<file path="src/rtl/order_manager_pkg.sv">
// Shared trade encodings, widths and FSM state type for the order manager.
// Pure declarations plus one arithmetic helper; no timing of its own.
// No flow control; consumers own all handshaking.
package order_manager_pkg;

    // Signal stream encodings from the crossover generator
    localparam logic [1:0] SIG_HOLD = 2'b00;
    localparam logic [1:0] SIG_BUY  = 2'b01;
    localparam logic [1:0] SIG_SELL = 2'b11;

    // Order side encodings toward the gateway
    localparam logic SIDE_BUY  = 1'b0;
    localparam logic SIDE_SELL = 1'b1;

    // Datapath widths: Q16.16 price, signed position, share count, order counter
    localparam int PRICE_W   = 32;
    localparam int POS_W     = 17;
    localparam int QTY_W     = 16;
    localparam int ORD_CNT_W = 16;

    typedef enum logic [1:0] {
        ST_IDLE = 2'd0,
        ST_SEND = 2'd1,
        ST_COOL = 2'd2
    } state_t;

    // Magnitude of an 18-bit position delta, narrowed to a share count.
    // The lot-size bound keeps the delta within 2*32767, so nothing is lost.
    function automatic logic [QTY_W-1:0] abs_qty(input logic signed [POS_W:0] d);
        return QTY_W'(d[POS_W] ? -d : d);
    endfunction

endpackage

</file>
<file path="src/rtl/order_manager_cooldown_timer.sv">
// Down-counter that holds the order FSM idle for COOLDOWN cycles after a fill.
// done is combinational from the count; a load restarts the count next cycle.
// No backpressure; counts only while enabled and stops at zero.
module order_manager_cooldown_timer #(
    parameter int COOLDOWN = 16
) (
    input  logic clk,
    input  logic rst,
    input  logic load,
    input  logic count,
    output logic done
);

    localparam int CNT_W    = (COOLDOWN > 2) ? $clog2(COOLDOWN) : 1;
    // Loading COOLDOWN-1 makes done rise in the last of COOLDOWN counting cycles
    localparam int LOAD_VAL = (COOLDOWN > 0) ? COOLDOWN - 1 : 0;

    logic [CNT_W-1:0] cnt;

    // Reload on accept, otherwise count down toward zero while enabled
    always_ff @(posedge clk) begin
        if (rst) begin
            cnt <= '0;
        end else if (load) begin
            cnt <= CNT_W'(LOAD_VAL);
        end else if (count && (cnt != '0)) begin
            cnt <= cnt - CNT_W'(1);
        end
    end

    assign done = (cnt == '0);

endmodule

</file>
<file path="src/rtl/order_manager.sv">
// Turns a BUY/SELL/HOLD stream into market orders that move position between 0 and +/-LOT_QTY.
// Latency: a differing BUY/SELL beat in IDLE offers an order the next cycle.
// Backpressure: the offered order is held stable until ord_ready; later beats only retarget.
module order_manager
    import order_manager_pkg::*;
#(
    parameter int LOT_QTY  = 100,
    parameter int COOLDOWN = 16
) (
    input  logic                      clk,
    input  logic                      rst,
    input  logic                      in_valid,
    input  logic [1:0]                in_signal,
    input  logic [PRICE_W-1:0]        in_price,
    output logic                      ord_valid,
    input  logic                      ord_ready,
    output logic                      ord_side,
    output logic [QTY_W-1:0]          ord_qty,
    output logic [PRICE_W-1:0]        ord_price,
    output logic signed [POS_W-1:0]   position,
    output logic [ORD_CNT_W-1:0]      orders_sent,
    output logic                      busy
);

    localparam logic signed [POS_W-1:0] LOT_LONG  = POS_W'(LOT_QTY);
    localparam logic signed [POS_W-1:0] LOT_SHORT = POS_W'(-LOT_QTY);

    state_t                     state;
    state_t                     state_nxt;
    logic signed [POS_W-1:0]    tgt_r;
    logic [PRICE_W-1:0]         price_r;

    logic                       beat;
    logic signed [POS_W-1:0]    dec_tgt;
    logic signed [POS_W-1:0]    eff_tgt;
    logic [PRICE_W-1:0]         eff_price;
    logic signed [POS_W:0]      tgt_delta;
    logic                       start_ord;
    logic                       accept;
    logic                       tmr_done;

    // Decode the incoming beat; only a qualified BUY/SELL moves the target
    always_comb begin
        beat    = 1'b0;
        dec_tgt = tgt_r;
        case (in_signal)
            SIG_BUY: begin
                beat    = in_valid;
                dec_tgt = LOT_LONG;
            end
            SIG_SELL: begin
                beat    = in_valid;
                dec_tgt = LOT_SHORT;
            end
            SIG_HOLD: begin
                beat    = 1'b0;
            end
            default: begin
                beat    = 1'b0;
            end
        endcase
    end

    // A same-cycle beat bypasses the target/price registers so IDLE reacts in one cycle
    always_comb begin
        eff_tgt   = beat ? dec_tgt : tgt_r;
        eff_price = beat ? in_price : price_r;
        tgt_delta = {eff_tgt[POS_W-1], eff_tgt} - {position[POS_W-1], position};
    end

    // FSM state register
    always_ff @(posedge clk) begin
        if (rst) begin
            state <= ST_IDLE;
        end else begin
            state <= state_nxt;
        end
    end

    // FSM next state: launch on target mismatch, hold until accepted, then cool down
    always_comb begin
        state_nxt = state;
        start_ord = 1'b0;
        accept    = 1'b0;
        case (state)
            ST_IDLE: begin
                if (eff_tgt != position) begin
                    start_ord = 1'b1;
                    state_nxt = ST_SEND;
                end
            end
            ST_SEND: begin
                if (ord_ready) begin
                    accept    = 1'b1;
                    state_nxt = (COOLDOWN == 0) ? ST_IDLE : ST_COOL;
                end
            end
            ST_COOL: begin
                if (tmr_done) begin
                    state_nxt = ST_IDLE;
                end
            end
            default: begin
                state_nxt = ST_IDLE;
            end
        endcase
    end

    assign ord_valid = (state == ST_SEND);
    assign busy      = (state != ST_IDLE);

    // Target/price tracking, order capture on launch, position and count commit on accept
    always_ff @(posedge clk) begin
        if (rst) begin
            tgt_r       <= '0;
            price_r     <= '0;
            ord_side    <= SIDE_BUY;
            ord_qty     <= '0;
            ord_price   <= '0;
            position    <= '0;
            orders_sent <= '0;
        end else begin
            if (beat) begin
                tgt_r   <= dec_tgt;
                price_r <= in_price;
            end
            if (start_ord) begin
                ord_side  <= (eff_tgt < position) ? SIDE_SELL : SIDE_BUY;
                ord_qty   <= abs_qty(tgt_delta);
                ord_price <= eff_price;
            end
            if (accept) begin
                position    <= (ord_side == SIDE_SELL) ? position - $signed({1'b0, ord_qty})
                                                       : position + $signed({1'b0, ord_qty});
                orders_sent <= orders_sent + ORD_CNT_W'(1);
            end
        end
    end

    order_manager_cooldown_timer #(
        .COOLDOWN (COOLDOWN)
    ) u_cooldown (
        .clk   (clk),
        .rst   (rst),
        .load  (accept),
        .count (state == ST_COOL),
        .done  (tmr_done)
    );

endmodule

</file>
<file path="config.mk">
export PLATFORM = ihp-sg13g2
export DESIGN_NAME = order_manager
export DESIGN_NICKNAME = d
export VERILOG_FILES = /design/src/rtl/order_manager_pkg.sv /design/src/rtl/order_manager_cooldown_timer.sv /design/src/rtl/order_manager.sv
export SDC_FILE = /design/constraint.sdc
export NUM_CORES = 1
export LEC_CHECK = 0
export ABC_AREA = 1
export ABC_CLOCK_PERIOD_IN_PS = 5900
export BUFFER_PORTS_ARGS = -buffer_cell sg13g2_buf_1
export CORE_MARGIN = 17
export CORE_UTILIZATION = 37
export CTS_CLUSTER_DIAMETER = 120
export CTS_CLUSTER_SIZE = 8
export DETAILED_ROUTE_END_ITERATION = 12
export GPL_TIMING_DRIVEN = 0
export PLACE_DENSITY = 0.67
export SYNTH_ARGS = -nofsm -noshare
export SYNTH_HDL_FRONTEND = slang
export SYNTH_SLANG_ARGS = --single-unit
export TNS_END_PERCENT = 5
</file>
<file path="constraint.sdc">
create_clock -name clk -period 5.9 [get_ports clk]
set_input_delay 0.295 -clock clk [delete_from_list [all_inputs] [get_ports clk]]
set_output_delay 0.295 -clock clk [all_outputs]
set_load 0.05 [all_outputs]
</file>
<file path="ihp-sg13g2_excerpts/config.mk">
# Some lines of ihp-sg13g2/config.mk
# A value set with ?= is a default, which the design's own settings replace.
export DONT_USE_CELLS += \
sg13g2_lgcp_1 \
sg13g2_sighold \
sg13g2_slgcp_1 \
sg13g2_dfrbp_2
export CORE_MARGIN ?= 17.5
export PLACE_DENSITY ?= 0.65
export MIN_ROUTING_LAYER    ?= Metal2
export MAX_ROUTING_LAYER    ?= Metal5
</file>
<file path="ihp-sg13g2_excerpts/tech.lef">
# Some lines of ihp-sg13g2/lef/sg13g2_tech.lef
LAYER Metal2
  TYPE ROUTING ;
  DIRECTION VERTICAL ;
  PITCH 0.48 ;
  WIDTH 0.20 ;
END Metal2
LAYER Metal3
  TYPE ROUTING ;
  DIRECTION HORIZONTAL ;
  PITCH 0.42 ;
  WIDTH 0.20 ;
END Metal3
LAYER Metal4
  TYPE ROUTING ;
  DIRECTION VERTICAL ;
  PITCH 0.48 ;
  WIDTH 0.20 ;
END Metal4
LAYER Metal5
  TYPE ROUTING ;
  DIRECTION HORIZONTAL ;
  PITCH 0.42 ;
  WIDTH 0.20 ;
END Metal5
# Some lines of ihp-sg13g2/lef/sg13g2_stdcell.lef
SITE CoreSite
  CLASS CORE ;
  SIZE 0.48 BY 3.78 ;
END CoreSite
</file>
<file path="ihp-sg13g2_excerpts/setRC.tcl">
# Some lines of ihp-sg13g2/setRC.tcl
# Resistance in kohm and capacitance in pF, per um of wire. Final timing uses extracted values instead.
set_layer_rc -layer Metal2 -resistance 2.53519E-03 -capacitance 1.69121E-04
set_layer_rc -layer Metal3 -resistance 1.54329E-03 -capacitance 1.82832E-04
set_layer_rc -layer Metal4 -resistance 6.31424E-04 -capacitance 1.66454E-04
set_layer_rc -layer Metal5 -resistance 6.84051E-04 -capacitance 8.57431E-05
set_wire_rc -signal -resistance 2.07259E-03 -capacitance 1.73072E-04
set_wire_rc -clock -resistance 2.48603E-03 -capacitance 1.44812E-04
</file>
<file path="ihp-sg13g2_excerpts/cells.lib">
/* Parts of the Liberty data used for synthesis and timing (excerpt, values as in the source).
   Cells: for some kinds of gate, the type with the most instances after synthesis of run 1. It also
   covers part of the worst setup path after layout of run 1. Some of that path's arcs have their
   delay table, with only the index points near the path's slews and loads. Of an arc's conditions,
   only those that set its delay on the path are kept. Further tables are examples, with their first
   few index points only. Other cells, attributes and tables are omitted. */
/* ihp-sg13g2/lib/sg13g2_stdcell_typ_1p20V_25C.lib */
library (sg13g2_stdcell_typ_1p20V_25C) {
  delay_model : table_lookup;
  capacitive_load_unit (1,pf);
  leakage_power_unit : "1pW";
  time_unit : "1ns";
  voltage_unit : "1V";
  nom_temperature : 25;
  nom_voltage : 1.2;
  operating_conditions (sg13g2_stdcell_typ_1p20V_25C) {
    process : 1;
    temperature : 25;
    voltage : 1.2;
  }
  power_lut_template (POWER_7x7ds1) {
    variable_1 : input_transition_time;
    variable_2 : total_output_net_capacitance;
  }
  lu_table_template (TIMING_DELAY_7x7ds1) {
    variable_1 : input_net_transition;
    variable_2 : total_output_net_capacitance;
  }
  power_lut_template (passive_POWER_7x1ds1) {
    variable_1 : input_transition_time;
  }
  cell (sg13g2_a21oi_1) {
    area : 9.072;
    cell_leakage_power : 114.477;
    pin (Y) {
      direction : "output";
      function : "!((A1*A2)+B1)";
    }
    pin (A1) {
      direction : "input";
      capacitance : 0.00301392;
    }
    pin (A2) {
      direction : "input";
      capacitance : 0.00304949;
    }
    pin (B1) {
      direction : "input";
      capacitance : 0.00287829;
    }
  }
  cell (sg13g2_buf_4) {
    area : 14.5152;
    pin (X) {
      direction : "output";
      function : "A";
      timing () {
        related_pin : "A";
        timing_sense : positive_unate;
        timing_type : combinational;
        cell_rise (TIMING_DELAY_7x7ds1) {
          index_1 ("0.0186, 0.0966");
          index_2 ("0.001, 0.0936");
          values ( \
            "0.0708627, 0.146472", \
            "0.112562, 0.189354" \
          );
        }
      }
    }
    pin (A) {
      direction : "input";
      capacitance : 0.00370215;
    }
  }
  cell (sg13g2_dfrbpq_1) {
    area : 48.9888;
    cell_leakage_power : 510.516;
    pin (Q) {
      direction : "output";
      function : "IQ";
      timing () {
        related_pin : "CLK";
        timing_sense : non_unate;
        timing_type : rising_edge;
        cell_rise (TIMING_DELAY_7x7ds1) {
          index_1 ("0.0186, 0.0966, 0.174");
          index_2 ("0.001, 0.0234, 0.039");
          values ( \
            "0.156312, 0.221556, 0.264872", \
            "0.193883, 0.259702, 0.303134", \
            "0.219552, 0.28525, 0.328671" \
          );
        }
      }
    }
    pin (CLK) {
      direction : "input";
      capacitance : 0.00276968;
      internal_power () {
        rise_power (passive_POWER_7x1ds1) {
          index_1 ("0.0186, 0.0966");
          values ( \
            "0.0110468, 0.0106605" \
          );
        }
      }
    }
    pin (D) {
      direction : "input";
      capacitance : 0.00141962;
    }
    pin (RESET_B) {
      direction : "input";
      capacitance : 0.00508666;
    }
    ff (IQ,IQN) {
      clear : "RESET_B'";
      clocked_on : "CLK";
      next_state : "D";
    }
  }
  cell (sg13g2_nand2_1) {
    area : 7.2576;
    cell_leakage_power : 81.2456;
    pin (Y) {
      direction : "output";
      function : "!(A*B)";
    }
    pin (A) {
      direction : "input";
      capacitance : 0.00288593;
    }
    pin (B) {
      direction : "input";
      capacitance : 0.00297812;
    }
  }
  cell (sg13g2_nand2b_2) {
    area : 14.5152;
    pin (Y) {
      direction : "output";
      function : "!(!A_N*B)";
      timing () {
        related_pin : "B";
        timing_sense : negative_unate;
        timing_type : combinational;
        cell_rise (TIMING_DELAY_7x7ds1) {
          index_1 ("0.0186, 0.0966");
          index_2 ("0.001, 0.0468");
          values ( \
            "0.0202435, 0.0865096", \
            "0.0386663, 0.129232" \
          );
        }
      }
    }
    pin (A_N) {
      direction : "input";
      capacitance : 0.00219968;
    }
    pin (B) {
      direction : "input";
      capacitance : 0.00561566;
    }
  }
  cell (sg13g2_nor2_1) {
    area : 7.2576;
    cell_leakage_power : 82.9235;
    pin (Y) {
      direction : "output";
      function : "!(A+B)";
      internal_power () {
        related_pin : "B";
        rise_power (POWER_7x7ds1) {
          index_1 ("0.0186, 0.0966, 0.174");
          index_2 ("0.001, 0.0234, 0.039");
          values ( \
            "0.00214703, 0.00254861, 0.00255102", \
            "0.00206685, 0.00230515, 0.00233929", \
            "0.00221496, 0.00228389, 0.00230219" \
          );
        }
      }
    }
    pin (A) {
      direction : "input";
      capacitance : 0.00304068;
    }
    pin (B) {
      direction : "input";
      capacitance : 0.00291906;
    }
  }
  cell (sg13g2_o21ai_1) {
    area : 9.072;
    cell_leakage_power : 126.64;
    pin (Y) {
      direction : "output";
      function : "!((A1+A2)*B1)";
    }
    pin (A1) {
      direction : "input";
      capacitance : 0.00337155;
    }
    pin (A2) {
      direction : "input";
      capacitance : 0.0033406;
    }
    pin (B1) {
      direction : "input";
      capacitance : 0.00320963;
    }
  }
  cell (sg13g2_xnor2_1) {
    area : 14.5152;
    pin (Y) {
      direction : "output";
      function : "!(A^B)";
      timing () {
        related_pin : "B";
        timing_sense : positive_unate;
        timing_type : combinational;
        when : "A";
        cell_rise (TIMING_DELAY_7x7ds1) {
          index_1 ("0.0186, 0.0966");
          index_2 ("0.001, 0.0234, 0.039");
          values ( \
            "0.0680719, 0.134896, 0.177704", \
            "0.100331, 0.168662, 0.211868" \
          );
        }
      }
    }
    pin (A) {
      direction : "input";
      capacitance : 0.00562179;
    }
    pin (B) {
      direction : "input";
      capacitance : 0.00508831;
    }
  }
}
</file>
=== Cells and area after synthesis of run 1, for the excerpt's cell types ===
{| class="wikitable"
|+ Instances and area
! cell type !! number !! area of all instances (sq um)
|-
| nor2_1 || 192 || 1,393.5
|-
| dfrbpq_1 || 137 || 6,711.5
|-
| a21oi_1 || 106 || 961.6
|-
| nand2_1 || 106 || 769.3
|-
| o21ai_1 || 72 || 653.2
|-
| xnor2_1 || 34 || 493.5
|-
| buf_4 || 2 || 29.0
|-
| nand2b_2 || 2 || 29.0
|-
| other types (24) || 301 || 2,723.4
|-
| all cells || 952 || 13,764.0
|}

=== Slew, load and delay along the final worst setup path of run 1 ===
Extracted parasitics: loads include the wires, and delays are computed at the effective capacitance, not at the whole load.

* Path type: register to register
* Launch clock arrival: 0.3659 ns

{| class="wikitable"
|+ Arc by arc
! cell type !! timing arc !! edges !! wire delay to the input (ns) !! input transition (ns) !! output load (pF) !! arc delay (ns)
|-
| dfrbpq_1 || CLK -> Q || rise -> rise || 0.0000 || 0.0233 || 0.0195 || 0.2125
|-
| buf_4 || A -> X || rise -> rise || 0.0000 || 0.0868 || 0.0203 || 0.1232
|-
| buf_1 || A -> X || rise -> rise || 0.0002 || 0.0388 || 0.0559 || 0.2144
|-
| inv_1 || A -> Y || rise -> fall || 0.0004 || 0.2318 || 0.0428 || 0.2294
|-
| nand2_1 || B -> Y || fall -> rise || 0.0001 || 0.1720 || 0.0059 || 0.0879
|-
| xnor2_1 || B -> Y || rise -> rise || 0.0000 || 0.0639 || 0.0081 || 0.1083
|-
| nand2b_1 || A_N -> Y || rise -> rise || 0.0001 || 0.0985 || 0.0159 || 0.1298
|-
| inv_2 || A -> Y || rise -> fall || 0.0002 || 0.0812 || 0.0129 || 0.0510
|-
| nor2_2 || B -> Y || fall -> rise || 0.0001 || 0.0354 || 0.0135 || 0.0750
|-
| nand3_1 || C -> Y || rise -> fall || 0.0002 || 0.0728 || 0.0102 || 0.1319
|-
| nand2_1 || A -> Y || fall -> rise || 0.0002 || 0.1065 || 0.0104 || 0.0824
|-
| nand3_1 || A -> Y || rise -> fall || 0.0002 || 0.0658 || 0.0110 || 0.1231
|-
| nand2_2 || A -> Y || fall -> rise || 0.0001 || 0.1150 || 0.0093 || 0.0584
|-
| nand3_1 || A -> Y || rise -> fall || 0.0001 || 0.0454 || 0.0101 || 0.1096
|-
| nand2_2 || A -> Y || fall -> rise || 0.0001 || 0.1058 || 0.0090 || 0.0563
|-
| nand3_1 || A -> Y || rise -> fall || 0.0001 || 0.0436 || 0.0116 || 0.1185
|-
| nand2_2 || A -> Y || fall -> rise || 0.0002 || 0.1178 || 0.0080 || 0.0562
|-
| nand3_1 || A -> Y || rise -> fall || 0.0000 || 0.0438 || 0.0133 || 0.1291
|-
| nand2_2 || A -> Y || fall -> rise || 0.0003 || 0.1314 || 0.0164 || 0.0770
|-
| nand3_1 || A -> Y || rise -> fall || 0.0003 || 0.0611 || 0.0113 || 0.1232
|-
| nand2_2 || A -> Y || fall -> rise || 0.0002 || 0.1175 || 0.0108 || 0.0620
|-
| nand2_2 || A -> Y || rise -> fall || 0.0001 || 0.0483 || 0.0063 || 0.0482
|-
| nand2b_2 || B -> Y || fall -> rise || 0.0001 || 0.0357 || 0.0033 || 0.0279
|-
| nor2b_2 || B_N -> Y || rise -> rise || 0.0000 || 0.0283 || 0.0062 || 0.0987
|-
| nor2b_2 || A -> Y || rise -> fall || 0.0000 || 0.0508 || 0.0046 || 0.0333
|}

* Data arrival time: 2.9366 ns
* Required time: 6.1485 ns
* Slack: 3.2120 ns

==> results of run 1 <==
## worst max-delay path, cell delays in order, from the launching register on
cell,delay [ns]
dfrbpq_1,0.21
buf_4,0.12
buf_1,0.21
inv_1,0.23
nand2_1,0.09
xnor2_1,0.11
nand2b_1,0.13
inv_2,0.05
nor2_2,0.07
nand3_1,0.13
nand2_1,0.08
nand3_1,0.12
nand2_2,0.06
nand3_1,0.11
nand2_2,0.06
nand3_1,0.12
nand2_2,0.06
nand3_1,0.13
nand2_2,0.08
nand3_1,0.12
nand2_2,0.06
nand2_2,0.05
nand2b_2,0.03
nor2b_2,0.10
nor2b_2,0.03
## logic make-up after synthesis
group	after synthesis	share of synthesized area
XOR/XNOR	51	0.0538
AND/OR/NAND/NOR	461	0.275
buffers and inverters	120	0.0618
AO/OA/AOI/OAI	182	0.121
flip-flops	137	0.488
other	1	0.000527
## cells in the mapped netlist (all sizes together) (16+ instances only)
library cell  count
o21ai            72
buf              43
nor2b            16
nor2            204
nand2           136
nand2b           57
xor2             17
nand3            20
dfrbpq          137
inv              77
a21oi           109
xnor2            34
nor3             19
## cell type report
cell class	count	area share
multi-input combinational	694	0.355
sequential	137	0.384
buffer	43	0.0223
clock buffer	49	0.0861
timing repair buffer	160	0.0665
inverter	77	0.0264
tie	137	0.0569
clock inverter	9	0.00280
## final timing paths
| check | from | to | slack (ns) | cells after the start |
|---|---|---|---|---|
| hold reg to reg | orders_sent[15]$_SDFFE_PP0P_ | orders_sent[15]$_SDFFE_PP0P_ | 0.28 | 1 |
| hold / removal | rst | position[1]$_SDFFE_PP0P_ | 0.13 | 4 |
| setup reg to reg | ord_side$_SDFFE_PP0P_ | position[16]$_SDFFE_PP0P_ | 3.21 | 24 |
| setup / recovery | ord_side$_SDFFE_PP0P_ | position[16]$_SDFFE_PP0P_ | 3.21 | 24 |
## power groups by stage
stage          clock [mW]  sequential (mW)  combinational, mW
6_report             1.16             1.41              0.762
2_1_floorplan           0             1.50              0.493
3_3_place_gp            0             1.41              0.732
4_1_cts              1.17             1.41              0.758
3_5_place_dp            0             1.42              0.753
5_1_grt              1.22             1.41              0.840
## metrics by stage
step | hold WS [ns] | utilization | cell area (µm²) | setup slack, ns | std cells
floorplan | 0.276 | - | 14800 | 3.69 | 1088
global placement | 0.272 | 0.429 | 15600 | 3.46 | 1208
detailed placement | 0.280 | 0.437 | 15900 | 2.83 | 1248
CTS | 0.111 | 0.480 | 17500 | 3.22 | 1306
global route | 0.116 | 0.480 | 17500 | 2.93 | 1306
finish | 0.130 | 0.480 | 17500 | 3.21 | 1306
## registers in the layout, summed over array words and instances (netlist names)
register,flops
ord_price,32
ord_qty,16
ord_side,1
orders_sent,16
position,17
price_r,32
state,2
tgt_r,17
u_cooldown.cnt,4
## per-layer routing
layer   global-route usage  vias to the layer above  wire length [µm]
Metal2               0.191                     2870             15900
Metal5                   0                        -                 0
Metal3               0.122                       72             12600
Metal4                   0                        0               532
Metal1                   -                     3710                 -
==> flow_metrics.py, run 1 <==
metrics = {
    "final_layout": {
        "seqCellArea_um2": 6710,
        "antennaDiodeCount": 0,
        "fillers": 2219,
        "nets": 1337,
        "multi_input_area_um2": 6190,
        "final_common_cell": "nor2_1",
        "drive_gt1_frac": 0.104,
        "final_cell_mix": "nor2_1, buf_1, dfrbpq_1, tiehi",
        "syn2layout_area_growth_pct": 26.9,
    },
    "synth": {
        "synthFlopType": "dfrbpq_1",
        "ys_types": 32,
        "ys_seq_area_frac": 0.488,
        "yosysTopAreaCellShare": 0.488,
        "netlist_instances": 952,
        "ys_top_cells_by_area": "dfrbpq_1, nor2_1, a21oi_1",
        "synth-warning-count": 1,
        "synth_area_per_cell_um2": 14.5,
        "synth_area_leader_cell": "dfrbpq_1",
        "synth_seq_cells": 137,
        "netlist_area_um2": 13800,
    },
    "power_and_ir_drop": {
        "p_sw_uw": 882,
        "comb_power_share": 0.229,
        "vdd_drop_max_mv": 2.29,
        "switching_share": 0.265,
        "sequentialPowerShare": 0.423,
        "power.internal_mw": 2.44,
        "total_power_mw": 3.32,
        "power_frac_clock": 0.348,
        "powerDensity_nw_per_um2": 190,
        "leakage_nw": 1260,
    },
    "place": {
        "hpwl_mm": 23.1,
        "io_buffers": 120,
        "gp_congestion": 0.495,
    },
    "global_route": {
        "grt_max_degree": 17,
        "grt_util_all_layers": 0.0767,
        "grt_overflow": 0,
        "grt_pass1_wl_mm": 45.6,
        "grt_pass1_vias": 6948,
        "antenna_found_initial": 0,
    },
    "timing": {
        "rsz0062_at_grt": "no",
        "setup_viol": 0,
        "period_share": 0.456,
        "timing_hold_violations_final": 0,
        "slew_viol_final": 0,
        "worst_pin_slew_ns": 0.280,
        "slew_headroom": 0.888,
        "finalCriticalPeriod_ns": 2.69,
        "skew_ns": 0.00774,
        "fmax_mhz": 372,
        "tns_ns": 0,
        "drv_fanout": 1,
    },
    "clock_network": {
        "cts_buffers": 49,
        "clk_pin_slew_worst_paths_ns": 0.03,
        "hold_buffers": 0,
        "cts_root_buffer": "buf_8",
        "htreeDepth": 5,
        "cts_resized": 0,
        "postCtsSetupRepairBufs": 0,
        "clock_sink_count": 137,
        "clk_latency_ns": 0.37,
        "cts_buffer_depth": 3,
        "cts_tree": "done",
    },
    "flow_run": {
        "maxCapViolations": 0,
    },
    "floorplan": {
        "rows": 50,
        "dieArea_um2": 51500,
        "initial_core_util": 0.378,
        "core-area_um2": 36400,
        "io_pins": 122,
        "die_h_um": 227,
        "taps": 0,
        "die_w_um": 227,
    },
    "run_status": {
        "outcome": "complete, but fails checks",
        "violations": "fanout limit",
    },
    "worst_setup_path": {
        "crit_fanout": 8,
        "start_kind": "flip-flop",
        "cp-end-kind": "flip-flop",
        "path_class": "flip-flop to flip-flop",
        "crit_arrival_ns": 2.94,
        "cp_data_required_time_ns": 6.15,
    },
    "drt": {
        "drt_iter0_drc": 231,
        "drt_first_pass_iters": 4,
        "drtAntennaViolNets": 0,
        "routed_wl_mm": 29.0,
        "route.detailed.drc": 0,
        "dr_total_vias": 6652,
        "post_drt_wl_per_cell_um": 22.2,
        "vias_per_cell": 5.09,
    },
    "hold_path": {
        "hp-class": "input port to flip-flop",
    },
}
(Power assumes the default switching activity.)
==> run 2, diff against run 1 <==
--- a/config.mk
+++ b/config.mk
@@ -6,7 +6,7 @@
 export NUM_CORES = 1
 export LEC_CHECK = 0
 export ABC_AREA = 1
-export ABC_CLOCK_PERIOD_IN_PS = 5900
+export ABC_CLOCK_PERIOD_IN_PS = 2800
 export BUFFER_PORTS_ARGS = -buffer_cell sg13g2_buf_1
 export CORE_MARGIN = 17
 export CORE_UTILIZATION = 37
==> constraint.sdc (replaced) <==
create_clock -name clk -period 2.8 [get_ports clk]
set_input_delay 0.14 -clock clk [delete_from_list [all_inputs] [get_ports clk]]
set_output_delay 0.14 -clock clk [all_outputs]
set_load 0.05 [all_outputs]
==> flow_metrics.py, run 2 (synthesis results as in run 1) <==
metrics = {
    "final_layout": {
        "final_area_um2": 17700,
        "final_cell_mix": "nor2_1, buf_1, dfrbpq_1, tiehi",
        "drive_gt1_frac": 0.105,
        "finalNonFillerCells": 1322,
        "final_common_cell": "nor2_1",
        "syn2layout_area_growth_pct": 28.8,
        "antennaDiodeCount": 0,
        "nets": 1353,
        "reg_top3": "ord_price: 32 flops, price_r: 32 flops",
        "fillers": 2196,
    },
    "clock_network": {
        "clk_latency_ns": 0.37,
        "cts_buffer_depth": 3,
        "htreeDepth": 5,
        "clock_sink_count": 137,
        "cts_buffers": 49,
        "cts_tree": "done",
        "cts_root_buffer": "buf_8",
        "postCtsSetupRepairBufs": 0,
        "clk_pin_slew_worst_paths_ns": 0.02,
    },
    "drt": {
        "drt_first_pass_iters": 4,
        "routed_wl_mm": 29.1,
        "post_drt_wl_per_cell_um": 22.0,
        "vias_per_cell": 5.07,
        "wl_metal3_mm": 12.7,
        "drtAntennaViolNets": 0,
        "wl_metal4_um": 392,
        "route.detailed.drc": 0,
        "dr_total_vias": 6702,
        "drt_iter0_drc": 212,
        "metal2Wirelength_mm": 16.1,
        "top_layer": "Metal4",
    },
    "timing": {
        "drv_fanout": 1,
        "slew_headroom": 0.889,
        "rsz0062_at_grt": "no",
        "timing_hold_violations_final": 0,
        "slew_viol_final": 0,
        "finalWorstSetupSlack_ns": 0.288,
        "skew_ns": 0.00880,
        "worst_pin_slew_ns": 0.279,
        "period_share": 0.897,
        "finalCriticalPeriod_ns": 2.51,
        "fmax_mhz": 398,
        "setup_viol": 0,
    },
    "global_route": {
        "antenna_found_initial": 0,
        "grt_util_all_layers": 0.0770,
        "grt_pass1_wl_mm": 46.0,
        "grt_max_degree": 17,
        "grt_overflow": 0,
        "grt_pass1_vias": 7021,
    },
    "floorplan": {
        "die_h_um": 227,
        "initial_core_util": 0.378,
        "dieArea_um2": 51500,
        "rows": 50,
        "taps": 0,
        "die_w_um": 227,
        "io_pins": 122,
        "core-area_um2": 36400,
    },
    "power_and_ir_drop": {
        "switching_share": 0.265,
        "comb_power_share": 0.231,
        "leakage_nw": 1250,
        "vdd_drop_max_mv": 4.82,
        "total_power_mw": 7.02,
        "power_frac_clock": 0.347,
        "p_sw_mw": 1.86,
        "powerDensity_nw_per_um2": 396,
        "sequentialPowerShare": 0.422,
        "power.internal_mw": 5.16,
    },
    "run_status": {
        "violations": "fanout limit",
        "outcome": "complete, but fails checks",
    },
    "place": {
        "hpwl_mm": 23.1,
        "pre_cts_slack_ns": -0.114,
        "dpl_cell_area_um2": 15900,
        "io_buffers": 120,
        "dp_cells": 1248,
        "gp_congestion": 0.495,
    },
    "worst_setup_path": {
        "crit_arrival_ns": 2.75,
        "critPathBufInv": 6,
        "path_class": "flip-flop to flip-flop",
        "crit_top_cell": "nand2_2",
        "start_kind": "flip-flop",
        "cp-end-kind": "flip-flop",
        "crit_fanout": 8,
        "path_delay_family": "simple AND/OR/NAND/NOR gates",
        "cp_cell_sequence": "inv_1, o21ai_1, xnor2_1, nand2_2, nand2_2, nand2_2, nand2_1, xnor2_1, nand2_2, nand2b_2, nor2_2, nand2b_1, nand2_1, buf_2, buf_2, buf_1, buf_2, buf_1, a21oi_1, nor2_1",
        "cp_data_required_time_ns": 3.04,
        "cp_slowest_cell": "o21ai_1",
        "slowest_delay_ns": 0.22,
    },
    "flow_run": {
        "maxCapViolations": 0,
    },
    "hold_path": {
        "hp-class": "input port to flip-flop",
    },
}
run 2: power by group through the flow:
stage / Sequential, mW / Combinational, mW / Clock, mW
3_3_place_gp: 2.98 / 1.54 / 0
5_1_grt: 2.98 / 1.79 / 2.57
2_1_floorplan: 3.17 / 1.04 / 0
6_report: 2.96 / 1.62 / 2.43
3_5_place_dp: 2.99 / 1.59 / 0
4_1_cts: 2.97 / 1.61 / 2.47
run 2: layout make-up:
type	instances	area, µm²	share of cell area
Buffer	43	390	0.0220
Timing Repair Buffer	176	1430	0.0804
Inverter	77	463	0.0261
Clock buffer	49	1500	0.0848
Tie cell	137	994	0.0561
Clock inverter	9	49.0	0.00276
Multi-Input combinational cell	694	6190	0.349
Sequential cell	137	6710	0.378
run 2: per-layer routing:
metal / vias to the layer above / GRT usage
Metal1: 3740 / -
Metal5: - / 0
Metal2: 2890 / 0.192
Metal3: 72 / 0.123
Metal4: 0 / 0
run 2: per-stage QoR:
stage | TNS (ns) | hold WS (ns) | util
after CTS | 0 | 0.000474 | 0.487
after global placement | 0 | 0.272 | 0.429
after floorplan | 0 | 0.273 | -
after global routing | 0 | 0.0132 | 0.487
after detailed placement | -1.54 | 0.280 | 0.437
final | 0 | 0.0105 | 0.487
run 2: repair_timing:
item / CTS / global route
gates resized for setup: 0 / 3
hold buffers: 16 / 0
hold endpoints to repair: 22 / 0
setup endpoints to repair: 0 / 2
run 2: worst reg2reg max path, delay by kind of cell (launching register included):
family | cells | stage delay [ns]
buffers and inverters | 6 | 0.76
xor gates and xnor gates | 2 | 0.35
AOI/OAI and AO/OA | 2 | 0.33
DFF | 1 | 0.17
and+or+nand+nor | 10 | 0.78
run 2: worst paths after layout:
| path | from | endpoint | slack, ns | cells after the start |
|---|---|---|---|---|
| worst min register to register | orders_sent[15]$_SDFFE_PP0P_ | orders_sent[15]$_SDFFE_PP0P_ | 0.28 | 1 |
| worst max register to register | tgt_r[3]$_SDFF_PP0_ | ord_price[23]$_SDFFE_PP0P_ | 0.29 | 20 |
| worst max-delay path | tgt_r[3]$_SDFF_PP0_ | ord_price[23]$_SDFFE_PP0P_ | 0.29 | 20 |
| worst min-delay path | in_price[6] | price_r[6]$_SDFF_PP0_ | 0.01 | 3 |
